This run uses the ASAP7 PDK with modified .lib files. The gates' delay, capacitance and power values were changed, so the results differ from those of the original ASAP7. The other PDK files (.lef, .gds, wire RC) are unchanged.

[config.mk]
export PLATFORM = asap7
export DESIGN_NAME = ulpi_reg_access
export DESIGN_NICKNAME = d
export VERILOG_FILES = /design/src/rtl/ulpi_reg_access.sv
export SDC_FILE = /design/constraint.sdc
export NUM_CORES = 1
export LEC_CHECK = 0
export ABC_AREA = 1
export BUFFER_PORTS_ARGS = -buffer_cell BUFx2_ASAP7_75t_R
export CAP_MARGIN = 5
export CORE_ASPECT_RATIO = 0.9
export CORE_MARGIN = 2
export CORE_UTILIZATION = 55
export CORNER = TC
export DETAILED_ROUTE_END_ITERATION = 12
export PLACE_DENSITY = 0.85
export SETUP_SLACK_MARGIN = 2.0
export SLEW_MARGIN = 0
export SYNTH_ARGS = -nofsm -noshare
export SYNTH_HDL_FRONTEND = slang
export SYNTH_SLANG_ARGS = --single-unit
export TC_NLDM_LIB_FILES = /design/modified/asap7sc7p5t_AO_RVT_TT_nldm_211120.lib /design/modified/asap7sc7p5t_INVBUF_RVT_TT_nldm_220122.lib /design/modified/asap7sc7p5t_OA_RVT_TT_nldm_211120.lib /design/modified/asap7sc7p5t_SIMPLE_RVT_TT_nldm_211120.lib /design/modified/asap7sc7p5t_SEQ_RVT_TT_nldm_220123.lib
[constraint.sdc]
# times in ps, capacitances in fF
create_clock -name i_clk -period 280 [get_ports i_clk]
set_clock_uncertainty 20 [all_clocks]
set_input_delay 14 -clock i_clk [delete_from_list [all_inputs] [get_ports i_clk]]
set_output_delay 14 -clock i_clk [all_outputs]
set_load 1 [all_outputs]
[src/rtl/ulpi_reg_access.sv]
// ULPI immediate register read/write engine: issues TX CMD / data / STP to the PHY,
// handles turnaround on reads, retries on PHY bus takeover and enforces a per-request timeout.
//
// state    | meaning
// IDLE     | waiting for a request while the PHY does not own the bus
// WR_CMD   | driving register-write command, waiting for nxt
// WR_DATA  | driving write data, waiting for nxt
// WR_STP   | one-cycle stp with idle data
// RD_CMD   | driving register-read command, waiting for nxt
// RD_TURN1 | bus released, waiting for PHY to take dir
// RD_DATA  | capturing register data from the PHY
// RD_TURN2 | waiting for PHY to release dir
// ABORT    | PHY took the bus mid-command, waiting to retry
// DONE     | one-cycle completion with status
module ulpi_reg_access #(
  parameter int RETRY_MAX      = 3,
  parameter int TIMEOUT_CYCLES = 255
) (
  input  logic       i_clk,
  input  logic       i_rst,
  input  logic       i_req,
  input  logic       i_we,
  input  logic [5:0] i_addr,
  input  logic [7:0] i_wdata,
  output logic       o_busy,
  output logic       o_ack,
  output logic       o_err,
  output logic [7:0] o_rdata,
  input  logic       i_dir,
  input  logic       i_nxt,
  output logic       o_stp,
  input  logic [7:0] i_data,
  output logic [7:0] o_data,
  output logic       o_data_oe
);

  localparam int RW = $clog2(RETRY_MAX + 2);
  localparam int TW = (TIMEOUT_CYCLES > 1) ? $clog2(TIMEOUT_CYCLES + 1) : 1;

  typedef enum logic [3:0] {
    IDLE, WR_CMD, WR_DATA, WR_STP, RD_CMD, RD_TURN1, RD_DATA, RD_TURN2, ABORT, DONE
  } state_t;

  state_t        state_q, state_d;
  logic          we_q;
  logic [5:0]    addr_q;
  logic [7:0]    wdata_q;
  logic [RW-1:0] retry_q, retry_d;
  logic [TW-1:0] tmo_q, tmo_d;
  logic          err_q, err_d;
  logic [7:0]    rdata_q, rdata_d;
  logic          accept;
  logic          drive;
  logic [7:0]    tx_byte;

  always_ff @(posedge i_clk or posedge i_rst) begin
    if (i_rst) begin
      state_q <= IDLE;
      we_q    <= 1'b0;
      addr_q  <= 6'h00;
      wdata_q <= 8'h00;
      retry_q <= '0;
      tmo_q   <= '0;
      err_q   <= 1'b0;
      rdata_q <= 8'h00;
    end else begin
      state_q <= state_d;
      retry_q <= retry_d;
      tmo_q   <= tmo_d;
      err_q   <= err_d;
      rdata_q <= rdata_d;
      if (accept) begin
        we_q    <= i_we;
        addr_q  <= i_addr;
        wdata_q <= i_wdata;
      end
    end
  end

  always_comb begin
    state_d = state_q;
    retry_d = retry_q;
    tmo_d   = tmo_q;
    err_d   = err_q;
    rdata_d = rdata_q;
    accept  = 1'b0;

    // Down-counting timeout over every cycle spent between acceptance and DONE
    if (state_q != IDLE && state_q != DONE && tmo_q != '0)
      tmo_d = tmo_q - TW'(1);

    case (state_q)
      IDLE: begin
        if (i_req && !i_dir) begin
          accept  = 1'b1;
          retry_d = '0;
          tmo_d   = TW'(TIMEOUT_CYCLES - 1);
          err_d   = 1'b0;
          state_d = i_we ? WR_CMD : RD_CMD;
        end
      end
      WR_CMD, WR_DATA, RD_CMD: begin
        if (i_dir) begin
          state_d = ABORT;
          retry_d = retry_q + RW'(1);
        end else if (i_nxt) begin
          case (state_q)
            WR_CMD:  state_d = WR_DATA;
            WR_DATA: state_d = WR_STP;
            default: state_d = RD_TURN1;
          endcase
        end
      end
      WR_STP:   state_d = DONE;
      RD_TURN1: if (i_dir) state_d = RD_DATA;
      RD_DATA: begin
        rdata_d = i_data;
        state_d = RD_TURN2;
      end
      RD_TURN2: if (!i_dir) state_d = DONE;
      ABORT: begin
        // Exhaustion does not need the bus back, so fail without waiting on dir
        if (retry_q > RW'(RETRY_MAX)) begin
          state_d = DONE;
          err_d   = 1'b1;
        end else if (!i_dir) begin
          state_d = we_q ? WR_CMD : RD_CMD;
        end
      end
      DONE:    state_d = IDLE;
      default: state_d = IDLE;
    endcase

    if (state_q != IDLE && state_q != DONE && tmo_q == '0) begin
      state_d = DONE;
      err_d   = 1'b1;
    end
  end

  always_comb begin
    drive   = 1'b0;
    tx_byte = 8'h00;
    case (state_q)
      WR_CMD:  begin drive = 1'b1; tx_byte = {2'b10, addr_q}; end
      WR_DATA: begin drive = 1'b1; tx_byte = wdata_q;         end
      WR_STP:  begin drive = 1'b1; tx_byte = 8'h00;           end
      RD_CMD:  begin drive = 1'b1; tx_byte = {2'b11, addr_q}; end
      default: begin drive = 1'b0; tx_byte = 8'h00;           end
    endcase
  end

  // dir gates the output enable without a register so the link never fights the PHY
  assign o_data_oe = drive & ~i_dir;
  assign o_data    = o_data_oe ? tx_byte : 8'h00;
  assign o_stp     = (state_q == WR_STP);
  assign o_busy    = (state_q != IDLE);
  assign o_ack     = (state_q == DONE);
  assign o_err     = (state_q == DONE) & err_q;
  assign o_rdata   = rdata_q;

endmodule

[asap7_excerpts/config.mk]
# Some lines of asap7/config.mk
# A value set with ?= is a default, which the design's own settings replace.
export DONT_USE_CELLS          = *x1p*_ASAP7* *xp*_ASAP7*
export DONT_USE_CELLS          += SDF* ICG*
export IO_PLACER_H             ?= M4
export IO_PLACER_V             ?= M5
export PLACE_DENSITY ?= 0.60
export MIN_ROUTING_LAYER       ?= M2
export MIN_CLK_ROUTING_LAYER   ?= M4
export MAX_ROUTING_LAYER       ?= M7
[asap7_excerpts/tech.lef]
# Some lines of asap7/lef/asap7_tech_1x_201209.lef
LAYER M1
  TYPE ROUTING ;
  DIRECTION VERTICAL ;
  PITCH 0.036 ;
  WIDTH 0.018 ;
END M1
LAYER M2
  TYPE ROUTING ;
  DIRECTION HORIZONTAL ;
  WIDTH 0.018 ;
  PITCH 0.045 0.036 ;
END M2
LAYER M3
  TYPE ROUTING ;
  DIRECTION VERTICAL ;
  PITCH 0.036 ;
  WIDTH 0.018 ;
END M3
LAYER M4
  TYPE ROUTING ;
  DIRECTION HORIZONTAL ;
  PITCH 0.048 ;
  WIDTH 0.024 ;
END M4
LAYER M5
  TYPE ROUTING ;
  DIRECTION VERTICAL ;
  PITCH 0.048 ;
  WIDTH 0.024 ;
END M5
LAYER M6
  TYPE ROUTING ;
  DIRECTION HORIZONTAL ;
  PITCH 0.064 ;
  WIDTH 0.032 ;
END M6
LAYER M7
  TYPE ROUTING ;
  DIRECTION VERTICAL ;
  PITCH 0.064 ;
  WIDTH 0.032 ;
  TYPE ROUTING ;
  DIRECTION VERTICAL ;
END M7
# Some lines of asap7/lef/asap7sc7p5t_28_R_1x_220121a.lef
SITE asap7sc7p5t
  CLASS CORE ;
  SIZE 0.054 BY 0.270 ;
END asap7sc7p5t
[asap7_excerpts/setRC.tcl]
# Some lines of asap7/setRC.tcl
# Resistance in kohm and capacitance in fF, per um of wire. Final timing uses extracted values instead.
set_layer_rc -layer M2 -resistance 4.62311E-02 -capacitance 1.84542E-01
set_layer_rc -layer M3 -resistance 3.63251E-02 -capacitance 1.53955E-01
set_layer_rc -layer M4 -resistance 2.03083E-02 -capacitance 1.89434E-01
set_layer_rc -layer M5 -resistance 1.93005E-02 -capacitance 1.71593E-01
set_layer_rc -layer M6 -resistance 1.18619E-02 -capacitance 1.76146E-01
set_layer_rc -layer M7 -resistance 1.25311E-02 -capacitance 1.47030E-01
set_wire_rc -signal -resistance 3.23151E-02 -capacitance 1.73323E-01
set_wire_rc -clock -resistance 5.13971E-02 -capacitance 1.44549E-01
[asap7_excerpts/modified/cells.lib]
/* modified .lib (not the original values) */
/* Excerpt of the modified library that the flow read. It holds, for a selection of cell families,
   the type with the most instances after synthesis. It also covers part of the worst setup path
   after synthesis. Some of that path's arcs have their delay table, with only the index points near
   the path's slews and loads. Further tables are examples, with their first few index points only.
   All files have the units and conditions of the first. Other cells, attributes and tables are
   omitted. */
/* /design/modified/asap7sc7p5t_AO_RVT_TT_nldm_211120.lib (modified) */
library (asap7sc7p5t_AO_RVT_TT_nldm_211120) {
  delay_model : table_lookup;
  capacitive_load_unit (1,ff);
  leakage_power_unit : "1pW";
  time_unit : "1ps";
  voltage_unit : "1V";
  nom_voltage : 0.7;
  lu_table_template (delay_template_7x7_x1) {
    variable_1 : input_net_transition;
    variable_2 : total_output_net_capacitance;
  }
  cell (AO21x1_ASAP7_75t_R) {
    area : 0.08748;
    leakage_power () {
      value : 123.76;
    }
    pin (Y) {
      direction : output;
      function : "(A1 * A2) + (B)";
      timing () {
        related_pin : "A1";
        timing_sense : positive_unate;
        timing_type : combinational;
        cell_rise (delay_template_7x7_x1) {
          index_1 ("5, 10");
          index_2 ("0.72, 1.44, 2.88");
          values ( \
            "11.9482, 14.2934, 18.5547", \
            "12.7422, 15.0862, 19.3436" \
          );
        }
      }
    }
    pin (A1) {
      direction : input;
      capacitance : 0.656109;
    }
    pin (A2) {
      direction : input;
      capacitance : 0.672624;
    }
    pin (B) {
      direction : input;
      capacitance : 0.67347;
    }
  }
}
/* /design/modified/asap7sc7p5t_INVBUF_RVT_TT_nldm_220122.lib (modified) */
library (asap7sc7p5t_INVBUF_RVT_TT_nldm_211120) {
  lu_table_template (delay_template_7x7_x1) {
    variable_1 : input_net_transition;
    variable_2 : total_output_net_capacitance;
  }
  cell (BUFx4f_ASAP7_75t_R) {
    area : 0.11664;
    leakage_power () {
      value : 305.594;
    }
    pin (Y) {
      direction : output;
      function : "A";
      timing () {
        related_pin : "A";
        timing_sense : positive_unate;
        timing_type : combinational;
        cell_rise (delay_template_7x7_x1) {
          index_1 ("5, 10");
          index_2 ("2.88, 5.76");
          values ( \
            "12.3388, 14.7901", \
            "13.6054, 16.1" \
          );
        }
      }
    }
    pin (A) {
      direction : input;
      capacitance : 1.3657;
    }
  }
  cell (INVx1_ASAP7_75t_R) {
    area : 0.04374;
    leakage_power () {
      value : 111.526;
    }
    pin (Y) {
      direction : output;
      function : "!A";
      timing () {
        related_pin : "A";
        timing_sense : negative_unate;
        timing_type : combinational;
        cell_rise (delay_template_7x7_x1) {
          index_1 ("40, 80, 160");
          index_2 ("2.88, 5.76");
          values ( \
            "19.7653, 27.9733", \
            "27.1185, 38.0237", \
            "37.1427, 52.3396" \
          );
        }
      }
    }
    pin (A) {
      direction : input;
      capacitance : 0.588932;
    }
  }
}
/* /design/modified/asap7sc7p5t_OA_RVT_TT_nldm_211120.lib (modified) */
library (asap7sc7p5t_OA_RVT_TT_nldm_211120) {
  lu_table_template (delay_template_7x7_x1) {
    variable_1 : input_net_transition;
    variable_2 : total_output_net_capacitance;
  }
  cell (OAI21x1_ASAP7_75t_R) {
    area : 0.11664;
    leakage_power () {
      value : 294.179;
    }
    pin (Y) {
      direction : output;
      function : "(!A1 * !A2) + (!B)";
      timing () {
        related_pin : "A1";
        timing_sense : negative_unate;
        timing_type : combinational;
        cell_rise (delay_template_7x7_x1) {
          index_1 ("5, 10");
          index_2 ("0.72, 1.44, 2.88");
          values ( \
            "10.5382, 13.445, 19.2139", \
            "12.0856, 15.0215, 20.8269" \
          );
        }
      }
    }
    pin (A1) {
      direction : input;
      capacitance : 1.05678;
    }
    pin (A2) {
      direction : input;
      capacitance : 0.904872;
    }
    pin (B) {
      direction : input;
      capacitance : 1.18816;
    }
  }
}
/* /design/modified/asap7sc7p5t_SIMPLE_RVT_TT_nldm_211120.lib (modified) */
library (asap7sc7p5t_SIMPLE_RVT_TT_nldm_211120) {
  lu_table_template (delay_template_7x7_x1) {
    variable_1 : input_net_transition;
    variable_2 : total_output_net_capacitance;
  }
  power_lut_template (power_template_7x7_x1) {
    variable_1 : input_transition_time;
    variable_2 : total_output_net_capacitance;
  }
  cell (AND2x2_ASAP7_75t_R) {
    area : 0.08748;
    leakage_power () {
      value : 209.7;
    }
    pin (Y) {
      direction : output;
      function : "(A * B)";
      timing () {
        related_pin : "B";
        timing_sense : positive_unate;
        timing_type : combinational;
        cell_rise (delay_template_7x7_x1) {
          index_1 ("10, 20");
          index_2 ("1.44, 2.88");
          values ( \
            "14.3086, 16.7602", \
            "16.3813, 18.8149" \
          );
        }
      }
    }
    pin (A) {
      direction : input;
      capacitance : 0.439827;
    }
    pin (B) {
      direction : input;
      capacitance : 0.478953;
    }
  }
  cell (NAND2x1_ASAP7_75t_R) {
    area : 0.08748;
    leakage_power () {
      value : 150.539;
    }
    pin (Y) {
      direction : output;
      function : "(!A) + (!B)";
      timing () {
        related_pin : "B";
        timing_sense : negative_unate;
        timing_type : combinational;
        cell_rise (delay_template_7x7_x1) {
          index_1 ("10, 20");
          index_2 ("1.44, 2.88, 5.76");
          values ( \
            "7.63779, 11.0445, 17.7435", \
            "9.73234, 13.1379, 19.8072" \
          );
        }
      }
      internal_power () {
        related_pin : "B";
        rise_power (power_template_7x7_x1) {
          index_1 ("5, 10, 20");
          index_2 ("0.72, 1.44");
          values ( \
            "0.228796, 0.237897", \
            "0.219795, 0.226926", \
            "0.210891, 0.216316" \
          );
        }
      }
    }
    pin (A) {
      direction : input;
      capacitance : 1.00008;
    }
    pin (B) {
      direction : input;
      capacitance : 1.00023;
    }
  }
  cell (NAND3x1_ASAP7_75t_R) {
    area : 0.16038;
    pin (Y) {
      direction : output;
      function : "(!A) + (!B) + (!C)";
      timing () {
        related_pin : "C";
        timing_sense : negative_unate;
        timing_type : combinational;
        cell_fall (delay_template_7x7_x1) {
          index_1 ("5, 10, 20");
          index_2 ("2.88, 5.76");
          values ( \
            "8.7384, 13.4055", \
            "9.4656, 14.1389", \
            "10.6535, 15.3336" \
          );
        }
      }
    }
    pin (A) {
      direction : input;
      capacitance : 1.30652;
    }
    pin (B) {
      direction : input;
      capacitance : 1.27293;
    }
    pin (C) {
      direction : input;
      capacitance : 1.22008;
    }
  }
  cell (NOR2x1_ASAP7_75t_R) {
    area : 0.08748;
    leakage_power () {
      value : 155.919;
    }
    pin (Y) {
      direction : output;
      function : "(!A * !B)";
      timing () {
        related_pin : "B";
        timing_sense : negative_unate;
        timing_type : combinational;
        cell_fall (delay_template_7x7_x1) {
          index_1 ("10, 20, 40, 80");
          index_2 ("1.44, 2.88, 5.76");
          values ( \
            "6.23252, 8.88019, 13.9205", \
            "8.01041, 10.7282, 15.8215", \
            "10.5702, 14.1503, 19.6527", \
            "14.0187, 18.9564, 26.2994" \
          );
        }
      }
      internal_power () {
        related_pin : "B";
        rise_power (power_template_7x7_x1) {
          index_1 ("5, 10");
          index_2 ("0.72, 1.44");
          values ( \
            "0.212115, 0.216272", \
            "0.205391, 0.211787" \
          );
        }
      }
    }
    pin (A) {
      direction : input;
      capacitance : 1.36185;
    }
    pin (B) {
      direction : input;
      capacitance : 1.38336;
    }
  }
  cell (OR3x1_ASAP7_75t_R) {
    area : 0.08748;
    leakage_power () {
      value : 110.641;
    }
    pin (Y) {
      direction : output;
      function : "(A) + (B) + (C)";
      timing () {
        related_pin : "A";
        timing_sense : positive_unate;
        timing_type : combinational;
        cell_rise (delay_template_7x7_x1) {
          index_1 ("5, 10, 20");
          index_2 ("0.72, 1.44");
          values ( \
            "7.31759, 9.00075", \
            "8.23922, 9.9192", \
            "9.82047, 11.5045" \
          );
        }
      }
    }
    pin (A) {
      direction : input;
      capacitance : 0.697981;
    }
    pin (B) {
      direction : input;
      capacitance : 0.652613;
    }
    pin (C) {
      direction : input;
      capacitance : 0.652951;
    }
  }
  cell (TIEHIx1_ASAP7_75t_R) {
    area : 0.04374;
    leakage_power () {
      value : 1.27141;
    }
    pin (H) {
      direction : output;
      function : "1";
    }
  }
}
/* /design/modified/asap7sc7p5t_SEQ_RVT_TT_nldm_220123.lib (modified) */
library (asap7sc7p5t_SEQ_RVT_TT_nldm_220123) {
  lu_table_template (delay_template_7x7) {
    variable_1 : input_net_transition;
    variable_2 : total_output_net_capacitance;
  }
  power_lut_template (passive_power_template_7x1) {
    variable_1 : input_transition_time;
  }
  cell (DFFASRHQNx1_ASAP7_75t_R) {
    area : 0.37908;
    leakage_power () {
      value : 562.682;
    }
    pin (QN) {
      direction : output;
      function : "IQN";
      timing () {
        related_pin : "CLK";
        timing_sense : non_unate;
        timing_type : rising_edge;
        cell_fall (delay_template_7x7) {
          index_1 ("5, 10");
          index_2 ("2.88, 5.76, 11.52");
          values ( \
            "57.8058, 69.355, 87.9436", \
            "59.293, 70.8421, 89.4348" \
          );
        }
      }
    }
    pin (CLK) {
      direction : input;
      capacitance : 0.569366;
      internal_power () {
        when : "(!D * !RESETN * !SETN * !QN)";
        rise_power (passive_power_template_7x1) {
          index_1 ("5, 10, 20");
          values ( \
            "0.37916, 0.375033, 0.368104" \
          );
        }
      }
    }
    pin (D) {
      direction : input;
      capacitance : 0.690865;
    }
    pin (RESETN) {
      direction : input;
      capacitance : 0.909942;
    }
    pin (SETN) {
      direction : input;
      capacitance : 1.32772;
    }
    ff (IQN,IQNN) {
      clear : "!SETN";
      clocked_on : "CLK";
      next_state : "!D";
      preset : "!RESETN";
    }
  }
}
Results with the modified .lib:
## Use of the excerpt's cells after synthesis

Instances and area:

| cell type | count | area (um^2) |
|---|---|---|
| INVx1 | 40 | 1.750 |
| DFFASRHQNx1 | 39 | 14.784 |
| NAND2x1 | 35 | 3.062 |
| NOR2x1 | 34 | 2.974 |
| AO21x1 | 21 | 1.837 |
| AND2x2 | 20 | 1.750 |
| NAND3x1 | 8 | 1.283 |
| OAI21x1 | 5 | 0.583 |
| OR3x1 | 3 | 0.262 |
| BUFx4f | 2 | 0.233 |
| TIEHIx1 | 1 | 0.044 |
| types not in the excerpt (18) | 57 | 6.357 |
| all cells | 265 | 34.919 |

## Cell delays on the worst setup path before layout

No wires, ideal clock.

| start of the path | value |
|---|---|
| path kind | reg-to-reg |
| clock arrival at the launching flip-flop | 0.0 ps |

Arc by arc:

| cell type | pins | edges | input transition (ps) | fanout | load (fF) | cell delay (ps) |
|---|---|---|---|---|---|---|
| DFFASRHQNx1 | CLK to QN | rise to fall | 0.0 | 5 | 6.35 | 69.8 |
| INVx1 | A to Y | fall to rise | 51.7 | 4 | 3.92 | 25.2 |
| NOR2x1 | B to Y | rise to fall | 31.5 | 3 | 2.14 | 11.0 |
| NAND2x1 | B to Y | fall to rise | 17.2 | 3 | 2.70 | 12.1 |
| NAND3x1 | C to Y | rise to fall | 18.0 | 4 | 3.37 | 11.2 |
| NAND2x1 | B to Y | fall to rise | 15.8 | 4 | 3.97 | 14.8 |
| NAND2x1 | B to Y | rise to fall | 24.1 | 3 | 3.09 | 11.3 |
| NAND2x1 | B to Y | fall to rise | 14.6 | 2 | 1.63 | 9.0 |
| AND2x2 | B to Y | rise to rise | 12.5 | 1 | 0.69 | 13.6 |

| at the end point | value |
|---|---|
| arrival | 178.0 ps |
| required time | 244.2 ps |
| path slack | 66.2 ps |

Results with the modified .lib:
==> results.toml <==
[layout]
drive_gt1_frac = 0.4604
seq_area_sq_um = 14.78
syn_to_final_growth_pct = 44.68
diodes = 0
fillers = 257
multiInputGateArea_sq_um = 17.38
stdcell_count = 521
fin_nets = 494

[timing]
whs_ps = 2.421
rsz0062_at_grt = "false"
final-setup-viol-count = 0
period_minus_slack_ps = 271.9
final_max_slew_viol_count = 0
hold_violations = 0
fin_crit_sh = 0.9712
fin_tns_setup_ps = 0
worst_pin_slew_ps = 109.5
relSlewSlack = 0.6578
layout_setup_ws_ps = 8.066
clock.fmax_ghz = 3.677

[synth]
synth_area_sq_um = 34.92
ys_ff_latch = 39
yosys_warnings = 1
ys_seq_area_frac = 0.4234
synth.avg_cell_area_sq_um = 0.1318
syn_inst = 265
ys_types = 29

[routing]
post_drt_wl_per_cell_microns = 1.672
ant_nets = 0
drtPass1Iterations = 2
drt_iter0_drc = 110
wl_microns = 871
drc = 0
vias_per_cell = 5.912
vias = 3080

[cts]
cts-htree-levels = 2
cts_root_buf = "BUFx2"
path_clk_slew_ps = 35
cts_made_buffers = 5
numClockSinks = 39
cts_buffer_depth = 2
clock_latency_ps = 45
cts_tree = "done"

[die]
core-area_sq_um = 60.62
die_h_microns = 11.56
ioPinCount = 49
dieArea_sq_um = 143.3
rows = 27
die_x_microns = 12.40
initial_core_util = 0.5760

[pwr]
power_mw = 1.243
ir_drop_mv = 5.868
p_leak_nw = 53.87
power_density_nw_per_um2 = 24610

[setup_path]
slowest_stage = "DFFASRHQNx1"
crit_family = "flip-flops"
path_cells = "BUFx6f, INVx3, NOR2x1, NAND2x1, NAND3x1, AND2x4, AO21x2, AND2x2, BUFx2"
max_stage_delay_ps = 70
cp_num_buf_inv = 3
cp-end-kind = "output pin"
criticalPathCategory = "register to output pin"
cp.required_ps = 246
arrival_ps = 238
worstPathMaxFanout = 4
start_kind = "register"

[place]
dp_slack_ps = 41.63
port_buffers = 48
placedCellCount = 402
dp_hpwl_microns = 540.3
place_congestion = 0.5666

[status]
status = "finished, final reports clean"

[global_route]
grt_pass1_wl_microns = 1390
track_usage = 0.07297
grt_max_degree = 40
grt_overflow_total = 0
grt_pass1_vias = 2909

[flow_run]
maxCapViolCount = 0

[min_path]
hp-class = "input port to asynchronous set/reset pin"
## cell usage after synthesis (all sizes together)
master,count,share of area
BUF,4,0.013
NOR3,1,0.0046
OAI21,5,0.017
NOR2,39,0.11
AND2,20,0.050
AO221,1,0.0042
DFFASRHQN,39,0.42
OA21,2,0.0058
TIEHI,1,0.0013
NAND3,8,0.037
AO21,28,0.073
AOI22,7,0.029
AOI21,8,0.027
AND4,2,0.0058
INV,48,0.066
AND3,8,0.020
OR4,1,0.0029
OR5,1,0.0033
NAND2,38,0.10
OR3,4,0.010
## final timing paths
kind                            startpoint    endpoint  slack, ps  depth (start not counted)
worst max-delay path            state_q[0]   o_data[6]          8                          9
worst min-delay path                 i_rst  o_rdata[7]          2                          5
worst max register to register  state_q[3]   addr_q[1]         33                          8
worst min register to register       err_q       err_q         27                          1
max in group asynchronous            i_rst  wdata_q[2]        203                          5
min in group i_clk                   i_nxt  state_q[0]          6                          9
## routing by layer
layer,global-route usage,up-vias,wire [microns]
M1,-,1194,-
M2,0.1547,1642,308
M3,0.1495,226,421
M4,0.03363,18,116
M5,0.01721,0,23
M6,0,0,0
M7,0,-,0
## placed cells by master, fill, tap and decap left out, types with 2 or more instances in the layout
master / n
OAI21x1: 5
NOR2x2: 5
AND4x1: 2
AND3x1: 8
INVx4: 3
INVx3: 5
DFFASRHQNx1: 39
INVx2: 3
BUFx3: 10
AOI22x1: 7
OR3x1: 3
AOI21x1: 8
OA21x2: 2
TIEHIx1: 39
NAND3x1: 8
NAND2x1: 35
NOR2x1: 34
AO21x2: 7
BUFx2: 154
AND2x2: 19
INVx1: 39
NAND2x2: 3
AO21x1: 21
## repair_timing
action                                  in CTS  in global routing
endpoints found under the hold margin       72                  0
pin swaps                                    0                  4
endpoints found under the setup margin       9                  8
gates resized for setup                      0                  3
setup buffers                                6                  4
hold buffers                               101                  0
## logic make-up after synthesis
kind of cell	synth area share
simple gates	0.3403
buf+inv	0.07933
compound gates	0.1557
flops	0.4234
other cells	0.001253
## per-stage QoR
step | instance area, sq um | util
after floorplan | 36.58 | -
after global placement | 41.29 | 0.6811
after detailed placement | 41.29 | 0.6811
after CTS | 50.08 | 0.8261
after global routing | 50.52 | 0.8333
final | 50.52 | 0.8333
## cell type report
| class | count | area share |
|---|---|---|
| clock buffers | 5 | 0.007215 |
| clock inverters | 3 | 0.009524 |
| inverters | 48 | 0.04646 |
| multi-input cells | 173 | 0.3440 |
| flip-flops and latches | 39 | 0.2926 |
| well taps | 54 | 0.03117 |
| tie cells | 39 | 0.03377 |
| repair buffers | 160 | 0.2352 |
## power breakdown
part           switching (mW)  leakage, nW  internal, mW
Sequential             0.0599         13.1         0.367
Combinational           0.362         39.7         0.352
Clock                  0.0712         1.08        0.0310
## tightest hold or removal path, stage by stage
cell and delay (ps):
BUFx2 11, BUFx2 13, BUFx2 13, INVx1 6, BUFx3 43
## registers in the layout, indices dropped and copies added (netlist names)
signal / count
o_rdata: 8
retry_q: 3
addr_q: 6
tmo_q: 8
wdata_q: 8
state_q: 4
err_q: 1
we_q: 1
Note: power is estimated with default switching activity, not from simulation.
